**src/rtl/commit_trace_buffer.sv**
```systemverilog
// Multi-lane retire-trace capture FIFO: compacts up to RET_W retiring lanes per cycle
// into a DEPTH-entry queue drained one entry per cycle over valid/ready.
module commit_trace_buffer #(
  parameter int XLEN  = 32,
  parameter int RET_W = 2,
  parameter int DEPTH = 16,
  parameter int CNT_W = 32
) (
  input  logic                              clk_i,
  input  logic                              rst_i,
  input  logic [RET_W-1:0]                  ret_valid_i,
  input  logic [RET_W-1:0][XLEN-1:0]        ret_pc_i,
  input  logic [RET_W-1:0][XLEN-1:0]        ret_instr_i,
  input  logic [RET_W-1:0][4:0]             ret_rd_i,
  input  logic [RET_W-1:0][XLEN-1:0]        ret_wdata_i,
  input  logic                              filter_x0_i,
  input  logic                              flush_i,
  output logic                              out_valid_o,
  input  logic                              out_ready_i,
  output logic [XLEN-1:0]                   out_pc_o,
  output logic [XLEN-1:0]                   out_instr_o,
  output logic [4:0]                        out_rd_o,
  output logic [XLEN-1:0]                   out_wdata_o,
  output logic [CNT_W-1:0]                  out_seq_o,
  output logic [$clog2(DEPTH):0]            level_o,
  output logic [CNT_W-1:0]                  drop_cnt_o,
  output logic                              overflow_o
);
  localparam int AW = $clog2(DEPTH);
  typedef logic [AW:0] lvl_t;

  logic [XLEN-1:0]  pc_mem    [DEPTH];
  logic [XLEN-1:0]  instr_mem [DEPTH];
  logic [4:0]       rd_mem    [DEPTH];
  logic [XLEN-1:0]  wdata_mem [DEPTH];
  logic [CNT_W-1:0] seq_mem   [DEPTH];

  logic [AW-1:0]    wr_ptr, rd_ptr;
  lvl_t             level;
  logic [CNT_W-1:0] seq_q, drop_cnt;
  logic             overflow;

  logic [RET_W-1:0] elig;
  lvl_t             slot     [RET_W];
  logic [CNT_W-1:0] lane_seq [RET_W];
  lvl_t             k;
  logic [CNT_W-1:0] nvalid;
  lvl_t             space;
  logic             fits, push, pop, drop;
  logic [CNT_W:0]   dsum;

  // slot[] compacts eligible lanes; lane_seq[] numbers every valid lane
  always_comb begin
    k      = '0;
    nvalid = '0;
    for (int l = 0; l < RET_W; l++) begin
      elig[l]     = ret_valid_i[l] && !(filter_x0_i && ret_rd_i[l] == 5'd0);
      slot[l]     = k;
      lane_seq[l] = seq_q + nvalid;
      k           = k + lvl_t'(elig[l]);
      nvalid      = nvalid + CNT_W'(ret_valid_i[l]);
    end
  end

  // Space is judged on start-of-cycle occupancy; a same-cycle pop frees nothing
  assign space = lvl_t'(DEPTH) - level;
  assign fits  = (k <= space);
  assign pop   = out_valid_o && out_ready_i;
  assign push  = fits && !flush_i && (k != '0);
  assign drop  = !fits && !flush_i;
  assign dsum  = {1'b0, drop_cnt} + (CNT_W+1)'(k);

  always_ff @(posedge clk_i) begin
    if (rst_i) begin
      wr_ptr   <= '0;
      rd_ptr   <= '0;
      level    <= '0;
      seq_q    <= '0;
      drop_cnt <= '0;
      overflow <= 1'b0;
    end else begin
      seq_q <= seq_q + nvalid;
      if (flush_i) begin
        wr_ptr <= '0;
        rd_ptr <= '0;
        level  <= '0;
      end else begin
        if (push) wr_ptr <= wr_ptr + k[AW-1:0];
        if (pop)  rd_ptr <= rd_ptr + AW'(1);
        level <= level + (push ? k : lvl_t'(0)) - (pop ? lvl_t'(1) : lvl_t'(0));
      end
      if (drop) begin
        drop_cnt <= dsum[CNT_W] ? '1 : dsum[CNT_W-1:0];
        overflow <= 1'b1;
      end
    end
  end

  always_ff @(posedge clk_i) begin
    for (int l = 0; l < RET_W; l++) begin
      if (push && elig[l]) begin
        pc_mem   [wr_ptr + slot[l][AW-1:0]] <= ret_pc_i[l];
        instr_mem[wr_ptr + slot[l][AW-1:0]] <= ret_instr_i[l];
        rd_mem   [wr_ptr + slot[l][AW-1:0]] <= ret_rd_i[l];
        wdata_mem[wr_ptr + slot[l][AW-1:0]] <= ret_wdata_i[l];
        seq_mem  [wr_ptr + slot[l][AW-1:0]] <= lane_seq[l];
      end
    end
  end

  // Head fields read as zero while empty so reset and idle states are clean
  assign out_valid_o = (level != '0);
  assign out_pc_o    = out_valid_o ? pc_mem[rd_ptr]    : '0;
  assign out_instr_o = out_valid_o ? instr_mem[rd_ptr] : '0;
  assign out_rd_o    = out_valid_o ? rd_mem[rd_ptr]    : '0;
  assign out_wdata_o = (out_valid_o && rd_mem[rd_ptr] != 5'd0) ? wdata_mem[rd_ptr] : '0;
  assign out_seq_o   = out_valid_o ? seq_mem[rd_ptr]   : '0;
  assign level_o     = level;
  assign drop_cnt_o  = drop_cnt;
  assign overflow_o  = overflow;
endmodule

```
**config.mk**
```make
export PLATFORM = asap7
export DESIGN_NAME = commit_trace_buffer
export DESIGN_NICKNAME = d
export VERILOG_FILES = /design/src/rtl/commit_trace_buffer.sv
export SDC_FILE = /design/constraint.sdc
export NUM_CORES = 2
export LEC_CHECK = 0
export ABC_AREA = 1
export BUFFER_PORTS_ARGS = -buffer_cell BUFx2_ASAP7_75t_R
export CAP_MARGIN = 20
export CORE_MARGIN = 0.75
export CORE_UTILIZATION = 40
export CORNER = WC
export DETAILED_ROUTE_END_ITERATION = 6
export PLACE_DENSITY = 0.69
export SYNTH_ARGS = -nofsm -noshare
export SYNTH_HDL_FRONTEND = slang
export SYNTH_SLANG_ARGS = --single-unit
```
**constraint.sdc**
```tcl
# times in ps, capacitances in fF
create_clock -name clk_i -period 760 [get_ports clk_i]
set_clock_uncertainty 5 [all_clocks]
set_input_delay 76 -clock clk_i [delete_from_list [all_inputs] [get_ports clk_i]]
set_output_delay 76 -clock clk_i [all_outputs]
set_load 1 [all_outputs]
```
**asap7_excerpts/config.mk**
```make
# Some lines of asap7/config.mk
# The design's config.mk overrides what is set with ?=.
export DONT_USE_CELLS          = *x1p*_ASAP7* *xp*_ASAP7*
export DONT_USE_CELLS          += SDF* ICG*
export PLACE_DENSITY ?= 0.60
export MIN_ROUTING_LAYER       ?= M2
export MIN_CLK_ROUTING_LAYER   ?= M4
export MAX_ROUTING_LAYER       ?= M7
```
**asap7_excerpts/tech.lef**
```lef
# Some lines of asap7/lef/asap7_tech_1x_201209.lef
LAYER M1
  TYPE ROUTING ;
  DIRECTION VERTICAL ;
  PITCH 0.036 ;
  WIDTH 0.018 ;
END M1
LAYER M2
  TYPE ROUTING ;
  DIRECTION HORIZONTAL ;
  WIDTH 0.018 ;
  PITCH 0.045 0.036 ;
END M2
LAYER M3
  TYPE ROUTING ;
  DIRECTION VERTICAL ;
  PITCH 0.036 ;
  WIDTH 0.018 ;
END M3
LAYER M4
  TYPE ROUTING ;
  DIRECTION HORIZONTAL ;
  PITCH 0.048 ;
  WIDTH 0.024 ;
END M4
LAYER M5
  TYPE ROUTING ;
  DIRECTION VERTICAL ;
  PITCH 0.048 ;
  WIDTH 0.024 ;
END M5
LAYER M6
  TYPE ROUTING ;
  DIRECTION HORIZONTAL ;
  PITCH 0.064 ;
  WIDTH 0.032 ;
END M6
LAYER M7
  TYPE ROUTING ;
  DIRECTION VERTICAL ;
  PITCH 0.064 ;
  WIDTH 0.032 ;
  TYPE ROUTING ;
  DIRECTION VERTICAL ;
END M7
# Some lines of asap7/lef/asap7sc7p5t_28_R_1x_220121a.lef
SITE asap7sc7p5t
  CLASS CORE ;
  SIZE 0.054 BY 0.270 ;
END asap7sc7p5t
```
**asap7_excerpts/setRC.tcl**
```tcl
# Some lines of asap7/setRC.tcl
# kohm/um and fF/um, for estimates until the routed wires are extracted.
set_layer_rc -layer M2 -resistance 4.62311E-02 -capacitance 1.84542E-01
set_layer_rc -layer M3 -resistance 3.63251E-02 -capacitance 1.53955E-01
set_layer_rc -layer M4 -resistance 2.03083E-02 -capacitance 1.89434E-01
set_layer_rc -layer M5 -resistance 1.93005E-02 -capacitance 1.71593E-01
set_layer_rc -layer M6 -resistance 1.18619E-02 -capacitance 1.76146E-01
set_layer_rc -layer M7 -resistance 1.25311E-02 -capacitance 1.47030E-01
set_wire_rc -signal -resistance 3.23151E-02 -capacitance 1.73323E-01
set_wire_rc -clock -resistance 5.13971E-02 -capacitance 1.44549E-01
```
**asap7_excerpts/cells.lib**
```liberty
/* An excerpt, not the whole library; the values are those that the flow read. Cells: for some kinds
   of gate, the type with the most total area after synthesis. It also covers part of the worst
   setup path after layout. Delay tables are given for some arcs of that path, cut to the rows and
   columns near its slews and loads. Further tables are examples, with their first few index points
   only. All files have the units and conditions of the first. Everything else is left out. */
/* asap7/lib/NLDM/asap7sc7p5t_AO_RVT_SS_nldm_211120.lib.gz */
library (asap7sc7p5t_AO_RVT_SS_nldm_211120) {
  delay_model : table_lookup;
  capacitive_load_unit (1,ff);
  leakage_power_unit : "1pW";
  time_unit : "1ps";
  voltage_unit : "1V";
  nom_temperature : 100;
  nom_voltage : 0.63;
  operating_conditions (PVT_0P63V_100C) {
    process : 1;
    temperature : 100;
    voltage : 0.63;
  }
  lu_table_template (delay_template_7x7_x1) {
    variable_1 : input_net_transition;
    variable_2 : total_output_net_capacitance;
  }
  power_lut_template (power_template_7x7_x1) {
    variable_1 : input_transition_time;
    variable_2 : total_output_net_capacitance;
  }
  cell (AO21x1_ASAP7_75t_R) {
    area : 0.08748;
    leakage_power () {
      value : 1595.57;
    }
    pin (Y) {
      direction : output;
      function : "(A1 * A2) + (B)";
      timing () {
        related_pin : "A1";
        timing_sense : positive_unate;
        timing_type : combinational;
        cell_fall (delay_template_7x7_x1) {
          index_1 ("10, 20, 40");
          index_2 ("0.72, 1.44");
          values ( \
            "31.0481, 35.7188", \
            "33.9511, 38.566", \
            "39.9389, 44.5827" \
          );
        }
      }
      internal_power () {
        related_pin : "B";
        when : "(!A1 * !A2)";
        rise_power (power_template_7x7_x1) {
          index_1 ("5, 10");
          index_2 ("0.72, 1.44");
          values ( \
            "0.0825674, 0.085276", \
            "0.0801757, 0.0829891" \
          );
        }
      }
    }
    pin (A1) {
      direction : input;
      capacitance : 0.514506;
    }
    pin (A2) {
      direction : input;
      capacitance : 0.528252;
    }
    pin (B) {
      direction : input;
      capacitance : 0.529141;
    }
  }
}
/* asap7/lib/NLDM/asap7sc7p5t_INVBUF_RVT_SS_nldm_220122.lib.gz */
library (asap7sc7p5t_INVBUF_RVT_SS_nldm_211120) {
  lu_table_template (delay_template_7x7_x1) {
    variable_1 : input_net_transition;
    variable_2 : total_output_net_capacitance;
  }
  cell (BUFx16f_ASAP7_75t_R) {
    area : 0.32076;
    pin (Y) {
      direction : output;
      function : "A";
      timing () {
        related_pin : "A";
        timing_sense : positive_unate;
        timing_type : combinational;
        cell_fall (delay_template_7x7_x1) {
          index_1 ("20, 40");
          index_2 ("11.52, 23.04, 46.08");
          values ( \
            "35.4002, 40.4784, 49.0332", \
            "42.7146, 47.7892, 56.3024" \
          );
        }
      }
    }
    pin (A) {
      direction : input;
      capacitance : 2.1762;
    }
  }
}
/* asap7/lib/NLDM/asap7sc7p5t_OA_RVT_SS_nldm_211120.lib.gz */
library (asap7sc7p5t_OA_RVT_SS_nldm_211120) {
  cell (OAI21x1_ASAP7_75t_R) {
    area : 0.11664;
    leakage_power () {
      value : 1909.21;
    }
    pin (Y) {
      direction : output;
      function : "(!A1 * !A2) + (!B)";
    }
    pin (A1) {
      direction : input;
      capacitance : 1.02824;
    }
    pin (A2) {
      direction : input;
      capacitance : 0.874367;
    }
    pin (B) {
      direction : input;
      capacitance : 1.16756;
    }
  }
}
/* asap7/lib/NLDM/asap7sc7p5t_SEQ_RVT_SS_nldm_220123.lib */
library (asap7sc7p5t_SEQ_RVT_SS_nldm_220123) {
  lu_table_template (delay_template_7x7) {
    variable_1 : input_net_transition;
    variable_2 : total_output_net_capacitance;
  }
  power_lut_template (passive_power_template_7x1) {
    variable_1 : input_transition_time;
  }
  cell (DFFHQNx1_ASAP7_75t_R) {
    area : 0.2916;
    leakage_power () {
      value : 3148.24;
    }
    pin (QN) {
      direction : output;
      function : "IQN";
    }
    pin (CLK) {
      direction : input;
      capacitance : 0.446638;
      internal_power () {
        when : "(!D * !QN)";
        fall_power (passive_power_template_7x1) {
          index_1 ("5, 10, 20");
          values ( \
            "0.451302, 0.449199, 0.445102" \
          );
        }
      }
    }
    pin (D) {
      direction : input;
      capacitance : 0.524726;
    }
    ff (IQN,IQNN) {
      clocked_on : "CLK";
      next_state : "!D";
    }
  }
  cell (DFFHQNx3_ASAP7_75t_R) {
    area : 0.32076;
    pin (QN) {
      direction : output;
      function : "IQN";
      timing () {
        related_pin : "CLK";
        timing_sense : non_unate;
        timing_type : rising_edge;
        cell_fall (delay_template_7x7) {
          index_1 ("10, 20, 40");
          index_2 ("1.44, 2.88, 5.76");
          values ( \
            "103.338, 111.086, 123.555", \
            "106.925, 114.678, 127.128", \
            "113.859, 121.628, 134.066" \
          );
        }
      }
    }
    pin (CLK) {
      direction : input;
      capacitance : 0.447474;
    }
    pin (D) {
      direction : input;
      capacitance : 0.52504;
    }
    ff (IQN,IQNN) {
      clocked_on : "CLK";
      next_state : "!D";
    }
  }
}
/* asap7/lib/NLDM/asap7sc7p5t_SIMPLE_RVT_SS_nldm_211120.lib.gz */
library (asap7sc7p5t_SIMPLE_RVT_SS_nldm_211120) {
  lu_table_template (delay_template_7x7_x1) {
    variable_1 : input_net_transition;
    variable_2 : total_output_net_capacitance;
  }
  cell (NAND2x1_ASAP7_75t_R) {
    area : 0.08748;
    leakage_power () {
      value : 1019.9;
    }
    pin (Y) {
      direction : output;
      function : "(!A) + (!B)";
    }
    pin (A) {
      direction : input;
      capacitance : 0.924899;
    }
    pin (B) {
      direction : input;
      capacitance : 0.924444;
    }
  }
  cell (NOR2x1_ASAP7_75t_R) {
    area : 0.08748;
    pin (Y) {
      direction : output;
      function : "(!A * !B)";
      timing () {
        related_pin : "A";
        timing_sense : negative_unate;
        timing_type : combinational;
        cell_rise (delay_template_7x7_x1) {
          index_1 ("20, 40, 80");
          index_2 ("0.72, 1.44, 2.88");
          values ( \
            "18.4022, 23.1218, 32.4145", \
            "22.2957, 27.9085, 37.6717", \
            "26.8562, 33.9783, 45.6601" \
          );
        }
      }
    }
    pin (A) {
      direction : input;
      capacitance : 0.940205;
    }
    pin (B) {
      direction : input;
      capacitance : 0.955654;
    }
  }
}
```
Use of the excerpt's cells after synthesis.
Instances and area: DFFHQNx1 (number 2210, area 644.436 µm²); AO21x1 (number 2679, area 234.359 µm²); OAI21x1 (number 1650, area 192.456 µm²); NAND2x1 (number 1425, area 124.659 µm²); NOR2x1 (number 1401, area 122.559 µm²); types not in the excerpt (31) (number 6422, area 611.092 µm²); total (number 15787, area 1929.561 µm²).

Worst setup path after layout, arc by arc. Extracted parasitics: loads include the wires, and delays are computed at the effective capacitance, not at the whole load.

Kind: reg-to-output. Launch clock arrival: 168.8 ps.

Arc by arc: DFFHQNx3 (arc CLK to QN, edges rise to fall, input wire delay 0.0 ps, slew at the input 21.6 ps, fanout 1, load capacitance 2.39 fF, cell delay 112.5 ps); BUFx12f (arc A to Y, edges fall to fall, input wire delay 0.2 ps, slew at the input 49.4 ps, fanout 7, load capacitance 13.84 fF, cell delay 42.5 ps); BUFx16f (arc A to Y, edges fall to fall, input wire delay 1.6 ps, slew at the input 22.4 ps, fanout 28, load capacitance 45.20 fF, cell delay 37.7 ps); BUFx10 (arc A to Y, edges fall to fall, input wire delay 18.3 ps, slew at the input 74.9 ps, fanout 74, load capacitance 60.04 fF, cell delay 67.5 ps); AO21x1 (arc A2 to Y, edges fall to fall, input wire delay 52.7 ps, slew at the input 180.6 ps, fanout 1, load capacitance 0.57 fF, cell delay 57.9 ps); AO21x1 (arc B to Y, edges fall to fall, input wire delay 0.0 ps, slew at the input 18.5 ps, fanout 1, load capacitance 0.54 fF, cell delay 33.4 ps); AND2x2 (arc A to Y, edges fall to fall, input wire delay 0.0 ps, slew at the input 16.9 ps, fanout 1, load capacitance 0.57 fF, cell delay 30.9 ps); AO21x1 (arc A1 to Y, edges fall to fall, input wire delay 0.0 ps, slew at the input 11.2 ps, fanout 1, load capacitance 0.61 fF, cell delay 30.6 ps); AO21x1 (arc B to Y, edges fall to fall, input wire delay 0.0 ps, slew at the input 16.7 ps, fanout 1, load capacitance 1.72 fF, cell delay 40.2 ps); AND2x2 (arc B to Y, edges fall to fall, input wire delay 0.3 ps, slew at the input 30.9 ps, fanout 1, load capacitance 4.18 fF, cell delay 45.4 ps); NOR2x1 (arc A to Y, edges fall to rise, input wire delay 1.1 ps, slew at the input 30.3 ps, fanout 1, load capacitance 0.62 fF, cell delay 19.7 ps); BUFx3 (arc A to Y, edges rise to rise, input wire delay 0.0 ps, slew at the input 18.6 ps, fanout 1, load capacitance 1.08 fF, cell delay 25.7 ps).

Arrival: 787.4 ps. Data required time: 679.0 ps. Path slack: -108.4 ps.

==> flow_summary.yaml <==
drt:
  drt-wirelength-per-cell_um: 3.71
  drt-initial-drc-count: 2930
  vias_per_cell: 9.17
  drt_pre_antenna_iters: 6
  post-route-drc-count: 0
  detail_route.wirelength_mm: 63.7
  vias: 157525
  antenna_left: 0
synthesis:
  synthesis.yosys.warnings: 1
  synth_largest_area_cell: "DFFHQNx1"
  post_synth_xor_area_fraction_pct: 0.449
  syn_area_um2: 1930
  ys_ff_latch: 2210
  synth_comb_area_leader: "compound AO/OA/AOI/OAI gates"
  post_synth_most_frequent_cells: "AO21x1, DFFHQNx1, OAI21x1"
  seq_area_frac_synth_pct: 33.4
  post_synth.cell_area_avg_um2: 0.122
  simple_gate_share_of_the_synthesized_area_pct: 19.9
  postSynthNetCount: 16001
  yosysTopAreaCellShare_pct: 33.4
  synth_compound_area_share_pct: 37.5
  synth_flop_cell: "DFFHQNx1"
  synth.most_common_cell: "AO21x1"
  synth_cells: 15787
  post_synth_num_cell_types: 36
  post_synth_fa_ha_maj_area_fraction_pct: 0.0529
  synth.top_cells.by_area: "DFFHQNx1, AO21x1, OAI21x1"
  synth-async-reset-ratio_pct: 0
sta:
  report.final.hold_viol_count: 0
  fmaxAchievable_mhz: 1150
  worst_slew_pin_slew_ps: 336
  final_max_slew_viol_count: 24
  finalSetupViolCount: 250
  max-slew-margin-rel_pct: -4.94
  final.min_clock_period_ps: 868
  rsz0062_at_grt: "yes"
  fin_ws_ps: -108
  layout_worst_path_cycle_share_pct: 114
placed_design:
  dp.cells: 16025
  count_of_port_buffers_added_during_placement: 380
  dp.final_hpwl_mm: 40.2
  placement.setup.worst_slack_ps: -40.5
  gpl.final_weighted_congestion: 0.608
clock_network:
  cts-buffers-inserted: 141
  cts_buffer_depth: 4
  htree_num_levels: 4
  cts_tree: "done"
  clk-insertion-delay-late_ps: 171
  cts.reportedPaths.clkPinSlew_ps: 22
  clk_sink_count: 2210
  root_cell_of_the_clock_tree: "BUFx16f"
worst_setup_path:
  category_of_the_worst_setup_path_launch_point: "flop"
  crit_type: "reg -> out"
  worstSetupEndpointType: "output port"
  crit_arrival_ps: 787
  crit-reg2reg-capture: "wdata_mem[7][29]$_DFFE_PP_"
  worst-r2r-setup-slack_ps: -24
  crit_required_ps: 679
  r2r-start: "level_o[1]$_SDFF_PP0_"
  critPathMaxFanout: 74
  ff2ff_path_depth: 14
die:
  floorplan.initialDensity_pct: 40.0
  fp.dieW_um: 71.0
  ioPinCount: 381
  design.die.area_um2: 5030
  die_h_um: 71.0
  standard_cell_core_area_um2: 4820
  placementRows: 257
min_path:
  whs_endpoint: "seq_q[1]$_SDFF_PP0_"
  holdCritPathClass: "in -> reg"
  hp-start: "ret_valid_i[0]"
  whs_path_depth: 4
grt:
  top_usage_layer: "M2"
  gr_util_m2_pct: 33.5
  use_m4_pct: 4.80
  grt_start_max_net_pins: 94
  global_route.overflow_total: 0
  global_route_wire_length_before_repair_mm: 88.2
  globalRoutem3Util_pct: 28.9
  grt.total_usage_pct: 14.4
  first_global_vias: 133180
finish:
  drive_above_1_share_pct: 19.5
  antennaDiodeCount: 0
  areaGrowthSynthToFinish_pct: 8.36
  layoutNonFillerInstCount: 17184
  number_of_filler_instances_in_the_final_layout: 23448
  final_nets: 16521
power:
  power-per-cell-area_nw_per_um2: 3530
  ir_drop_mv: 2.25
  power_leakage_nw: 30200
run:
  drv.max_cap_violation_count: 0
status:
  outcome: "complete, but fails checks"
  violations: "max-slew violations, negative setup slack"
==> per-layer routing <==
| metal | wire, um | share of wire (%) |
|---|---|---|
| M7 | 19 | 0.030 |
| M6 | 79 | 0.12 |
| M5 | 2020 | 3.2 |
| M4 | 10400 | 16 |
| M3 | 30000 | 47 |
| M2 | 21100 | 33 |
==> report_power, final <==
group | internal, W | switching, W
sequential | 0.00313 | 0.000159
combinational | 0.000613 | 0.000747
clock | 0.00165 | 0.00107
total | 0.00539 | 0.00198
==> logic make-up after synthesis <==
kind of cell / after synthesis
and+or+nand+nor: 4176
buffers and inverters: 2689
adders and majority gates: 5
AOI/OAI and AO/OA: 6653
xor gates and xnor gates: 54
DFF: 2210
==> cells in the final DEF, fill, tap and decap left out, types with 25 or more instances in the layout <==
| master | instances |
|---|---|
| OA21x2 | 341 |
| XOR2x2 | 53 |
| OAI21x1 | 1650 |
| AOI211x1 | 50 |
| DFFHQNx1 | 2206 |
| NOR2x1 | 1394 |
| AND3x1 | 484 |
| AOI21x1 | 999 |
| AO21x1 | 2679 |
| OR3x1 | 213 |
| NAND2x1 | 1424 |
| BUFx4f | 37 |
| BUFx5 | 99 |
| OAI22x1 | 234 |
| NOR3x1 | 30 |
| BUFx24 | 132 |
| AND2x2 | 328 |
| BUFx2 | 1505 |
| AO221x1 | 38 |
| AOI22x1 | 626 |
| BUFx3 | 188 |
| BUFx6f | 242 |
| OR2x2 | 66 |
| INVx1 | 953 |
| BUFx16f | 25 |
| NAND3x1 | 198 |
| BUFx12f | 34 |
==> final cells by class <==
cell class / instances / area, um^2 / share of cell area [%]
tap: 773 / 22.5 / 1.08
clock inverter: 33 / 4.59 / 0.220
timing repair inverter: 3 / 0.262 / 0.0126
timing repair buffer: 2085 / 188 / 8.98
clock buffer: 214 / 70.9 / 3.39
inverter: 978 / 43.9 / 2.10
sequential: 2210 / 645 / 30.8
multi-input combinational: 10888 / 1120 / 53.4
==> sequential cells by signal (all words and copies together), names as in the netlist, named ones only <==
name        count
seq_q          32
rd_mem         80
level_o         5
drop_cnt_o     32
pc_mem        512
wdata_mem     512
seq_mem       512
rd_ptr          4
overflow_o      1
instr_mem     512
wr_ptr          4
==> worst max-delay path, cell delays in order, from the launching register on <==
cell	delay, ps
DFFHQNx3	113
BUFx12f	42
BUFx16f	38
BUFx10	68
AO21x1	58
AO21x1	33
AND2x2	31
AO21x1	31
AO21x1	40
AND2x2	45
NOR2x1	20
BUFx3	26
==> repair_timing <==
action                                  4_1_cts  5_1_grt
endpoints found under the hold margin      1549        0
gates resized for setup                     137      160
hold buffers                                852        0
pin swaps                                     9       30
setup buffers                                 8       26
cloned                                        2       24
endpoints found under the setup margin      130      651
==> through the flow <==
step	instance area, um^2	hold WS [ps]	power [W]	utilization [%]	setup TNS, ps
global route	2090	14.4	0.00753	43.4	-16272
finish	2090	24.8	0.00739	43.4	-9119
CTS	2080	0.250	0.00734	43.2	-10124
global placement	1940	69.5	0.00462	40.2	-4283
detailed placement	1940	70.3	0.00463	40.2	-11966
floorplan	1930	67.8	0.00437	-	0
==> how the worst max path moves through the flow <==
| stage | to | slack [ps] | cells after the start |
|---|---|---|---|
| finish | out_wdata_o[9] | -108 | 11 |
| detailed placement | instr_mem[9][3]$_DFFE_PP_ | -40 | 12 |
| global route | out_wdata_o[0] | -119 | 13 |
| floorplan | level_o[3]$_SDFF_PP0_ | 12 | 15 |
| global placement | wdata_mem[9][11]$_DFFE_PP_ | -27 | 12 |
| CTS | out_seq_o[12] | -102 | 10 |
No activity file was read; power rests on OpenSTA's default activity.
